## src/rtl/bcd_pkg.sv

```systemverilog
// Shared BCD digit type, digit limits and the per-digit load clamp.
package bcd_pkg;

    typedef logic [3:0] bcd_digit_t;

    localparam bcd_digit_t BCD_MAX  = 4'd9;
    localparam bcd_digit_t BCD_ZERO = 4'd0;

    // Limit a raw nibble to a legal BCD digit, so non-decimal values never enter the counter.
    function automatic bcd_digit_t bcd_clamp(input bcd_digit_t d);
        return (d > BCD_MAX) ? BCD_MAX : d;
    endfunction

endpackage

```

## src/rtl/bcd_down_digit.sv

```systemverilog
// One BCD down-counting digit: resets to 9, loads a clamped value,
// and decrements with 0 -> 9 wrap when told to by the cascade logic.
module bcd_down_digit
    import bcd_pkg::*;
(
    input  logic       clk,
    input  logic       reset_n,
    input  logic       dec_in,
    input  logic       load,
    input  bcd_digit_t load_digit,
    output bcd_digit_t digit,
    output logic       is_zero
);

    bcd_digit_t digit_q;
    bcd_digit_t digit_d;

    // Next digit: load wins over decrement; a decrement from zero wraps to nine.
    always_comb begin
        digit_d = digit_q;
        if (load) begin
            digit_d = bcd_clamp(load_digit);
        end else if (dec_in) begin
            digit_d = (digit_q == BCD_ZERO) ? BCD_MAX : (digit_q - 4'd1);
        end
    end

    // Digit register; reset forces nine immediately.
    always_ff @(posedge clk or negedge reset_n) begin
        if (!reset_n) begin
            digit_q <= BCD_MAX;
        end else begin
            digit_q <= digit_d;
        end
    end

    assign digit   = digit_q;
    assign is_zero = (digit_q == BCD_ZERO);

endmodule

```

## src/rtl/bcd_down_counter.sv

```systemverilog
// Multi-digit loadable BCD down-counter with borrow cascade.
// Optional macro BCD_DOWN_SAT_EN: saturate at all-zero instead of wrapping to all-nine.
module bcd_down_counter
    import bcd_pkg::*;
#(
    parameter int unsigned DIGITS = 2
) (
    input  logic                  clk,
    input  logic                  reset_n,
    input  logic                  en,
    input  logic                  load,
    input  logic [4*DIGITS-1:0]   load_val,
    output logic [4*DIGITS-1:0]   q,
    output logic                  zero,
    output logic                  borrow
);

    logic [DIGITS-1:0] dec_in;
    logic [DIGITS-1:0] is_zero;
    logic              step_c;

    assign zero   = &is_zero;
    assign borrow = en && !load && zero;

`ifdef BCD_DOWN_SAT_EN
    // Counting stops at all-zero; only load or reset moves the counter off zero.
    assign step_c = en && !load && !zero;
`else
    // All-zero simply wraps to all-nine through the normal cascade.
    assign step_c = en && !load;
`endif

    // Digit i steps only when every lower digit is zero.
    always_comb begin : dec_chain
        logic lower_zero;
        dec_in     = '0;
        lower_zero = 1'b1;
        for (int unsigned i = 0; i < DIGITS; i++) begin
            dec_in[i]  = step_c && lower_zero;
            lower_zero = lower_zero && is_zero[i];
        end
    end

    for (genvar g = 0; g < DIGITS; g++) begin : g_digit
        bcd_down_digit u_digit (
            .clk        (clk),
            .reset_n    (reset_n),
            .dec_in     (dec_in[g]),
            .load       (load),
            .load_digit (load_val[4*g +: 4]),
            .digit      (q[4*g +: 4]),
            .is_zero    (is_zero[g])
        );
    end

endmodule

```

## config.mk

```make
export PLATFORM = ihp-sg13g2
export DESIGN_NAME = bcd_down_counter
export DESIGN_NICKNAME = d
export VERILOG_FILES = /design/src/rtl/bcd_pkg.sv /design/src/rtl/bcd_down_digit.sv /design/src/rtl/bcd_down_counter.sv
export SDC_FILE = /design/constraint.sdc
export NUM_CORES = 1
export LEC_CHECK = 0
export BUFFER_PORTS_ARGS = -buffer_cell sg13g2_buf_2
export CAP_MARGIN = 10
export CORE_AREA = 20 20 83 86
export CTS_CLUSTER_SIZE = 7
export DETAILED_ROUTE_END_ITERATION = 8
export DIE_AREA = 0 0 103 106
export PLACE_DENSITY_LB_ADDON = 0.08
export SYNTH_ARGS = -nofsm -noshare
export SYNTH_HDL_FRONTEND = slang
export SYNTH_HIERARCHICAL = 1
export SYNTH_SLANG_ARGS = --single-unit
```

## constraint.sdc

```tcl
create_clock -name clk -period 2.1 [get_ports clk]
set_input_delay 0.42 -clock clk [delete_from_list [all_inputs] [get_ports clk]]
set_output_delay 0.42 -clock clk [all_outputs]
set_load 0.01 [all_outputs]
```

==> qor.yml <==
synth:
  synth_top_area_cell: "dfrbpq_1"
  yosys.cell_types.count: 16
  synth_xor_area_frac: 0.0329
  ys_top_cells_by_count: "dfrbpq_1 (8), nand3b_1 (8), o21ai_1 (6)"
  ys_seq_area_frac: 0.444
  synth_compound_area_frac: 0.107
  synth_comb_area_leader: "simple AND/OR/NAND/NOR gates"
  synth.area.top_cells: "dfrbpq_1 (44%), nand3b_1 (12%), o21ai_1 (6.2%)"
  netlist_instances: 56
  mappedNetlistArea_um2: 882
  ys_seq_elements: 8
  yosysTopAreaCellShare: 0.444
  synth_flop_cell: "dfrbpq_1"
  avgSynthCellArea_um2: 15.7
  synth-warning-count: 5
  muxShareOfSynthArea: 0
  synth_simple_gate_area_share: 0.391
  syn-num-nets: 68
power:
  power_uw: 350
  ir_worst_vdd_mv: 1.40
  leakage_uw: 0.167
  cellPowerDensity_nw_per_um2: 314
worst_setup_path:
  path_max_fanout: 4
  r2r_start: "g_digit[0].u_digit/digit[0]"
  reg2reg_depth: 6
  required_ps: 1680
  r2r_end: "g_digit[1].u_digit/digit[3]"
  start_kind: "flip-flop"
  arrival_ps: 970
  path_class: "reg -> out"
  endpoint_kind: "output pin"
  r2r_setup_slack_ps: 920
clock_network:
  clk_path_buf_depth: 2
  cts_tree: "done"
  cts_made_buffers: 3
  cts-root-buf: "buf_2"
  cts_resized: 0
  cts_max_level: 1
  cts_setup_buffers: 0
  cts.sinks: 8
  clk_latency_ps: 150
  cts_hold_buf: 0
  path_clk_slew_ps: 50
detailed_routing:
  dr_wl_metal4_um: 4
  num_vias: 459
  drt-wirelength-per-cell_um: 26.0
  route.metal3.wl_um: 828
  drc_errors: 0
  first_pass_iters: 3
  metal2_length_um: 1300
  wirelength_um: 2130
  ant_nets: 0
  drtIter0Drc: 14
  viasPerCell: 5.60
cells_and_area:
  areaGrowthSynthToFinish_pct: 26.3
  multiInputGateArea_um2: 468
  largest_register_ffs: 8
  fin_cells: 82
  seq_area_um2: 392
  drive_gt1_frac: 0.329
  fill_cells: 280
  nets: 96
  diodes: 0
sta:
  rsz0062_at_grt: "false"
  final-hold-violation-count: 0
  setup_viol: 0
  finalClockSkew_ps: 1.62
  worst_slew_pin_slew_ps: 193
  clock.fmax_mhz: 721
  period_share: 0.661
  slew_violations: 0
  max_slew_margin: 0.923
  fanout_violations: 0
  setup-tns-final_ps: 0
  layout_min_cycle_time_ps: 1390
worst_hold_path:
  min-delay-start: "g_digit[0].u_digit/digit[0]"
  hold_path.class: "reg -> reg"
  whs_path_depth: 2
  min_to: "g_digit[0].u_digit/digit[0]"
placement:
  place_inst: 79
  dp_hpwl_um: 1760
  routabilityCongestion: 0.469
  numPortBuffers: 21
grt:
  antenna_found_initial: 0
  overflow: 0
  grt_usage: 0.0292
  grt_pass1_wl_um: 3300
  grt_max_degree: 9
  first_global_vias: 502
job:
  cap_violations: 0
floorplan:
  rows: 16
  core-area_um2: 3770
  nWellTaps: 0
  die_h_um: 106
  io_pins: 22
  initial_core_util: 0.234
  fp.dieW_um: 103
  dieArea_um2: 10900
outcome:
  status: "complete, no violations"
stage by stage:
step | setup WS (ps) | hold WS, ps | utilization | area (um^2)
finish | 712 | 383 | 0.295 | 1110
global route | 584 | 418 | 0.295 | 1110
CTS | 694 | 385 | 0.295 | 1110
detailed placement | 816 | 369 | 0.288 | 1090
global placement | 816 | 372 | 0.288 | 1090
floorplan | 970 | 343 | - | 882
final cells by class:
type,instances,area share
Clock buffer,3,0.0244
Timing Repair Buffer,23,0.184
Sequential cell,8,0.352
Inverter,4,0.0195
Multi-Input combinational cell,44,0.420
critical path, stage by stage (launching register included):
cell	delay (ps)
dfrbpq_1	230
inv_1	60
nor4_1	210
and2_1	150
and2_1	90
buf_2	80
logic make-up (layout without fill, tap and decap cells):
| group | after synthesis | in the layout |
|---|---|---|
| and+or+nand+nor | 32 | 32 |
| xor gates and xnor gates | 2 | 2 |
| AOI/OAI and AO/OA | 10 | 10 |
| DFF | 8 | 8 |
| buffers and inverters | 4 | 30 |
per-layer routing:
metal	GRT usage	vias to the layer above	share of wire
Metal1	-	262	-
Metal2	0.0768	195	0.61
Metal3	0.0448	2	0.39
Metal4	0	0	0.0019
Metal5	0	-	0
cell usage in the layout (no fill, tap or decap):
master	Yosys	routed
buf_2	0	24
nand3b_1	8	8
dfrbpq_1	8	8
o21ai_1	6	6
inv_1	4	4
nand2b_1	4	4
nor2b_1	4	4
nand3_1	4	4
and2_1	3	3
nor4_1	2	2
or4_1	2	2
nand2_1	2	2
or3_2	2	2
a21oi_1	2	2
a22oi_1	2	2
xnor2_1	2	2
buf_1	0	2
nor2b_2	1	1
where the power goes:
| group | switching [uW] | internal [uW] |
|---|---|---|
| sequential | 10.7 | 221 |
| combinational | 25.2 | 29.2 |
| clock | 35.0 | 28.3 |
how the worst max path moves through the flow:
stage	start	slack, ps	to	cells past startpoint
final	g_digit[0].u_digit/digit[0]	710	borrow	5
after global routing	g_digit[0].u_digit/digit[0]	580	borrow	5
after CTS	g_digit[0].u_digit/digit[0]	690	borrow	5
after detailed placement	load	820	g_digit[1].u_digit/digit[3]	6
after global placement	load	820	g_digit[1].u_digit/digit[3]	6
after floorplan	en	970	g_digit[1].u_digit/digit[3]	5
Power figures use the tool's default switching activity.
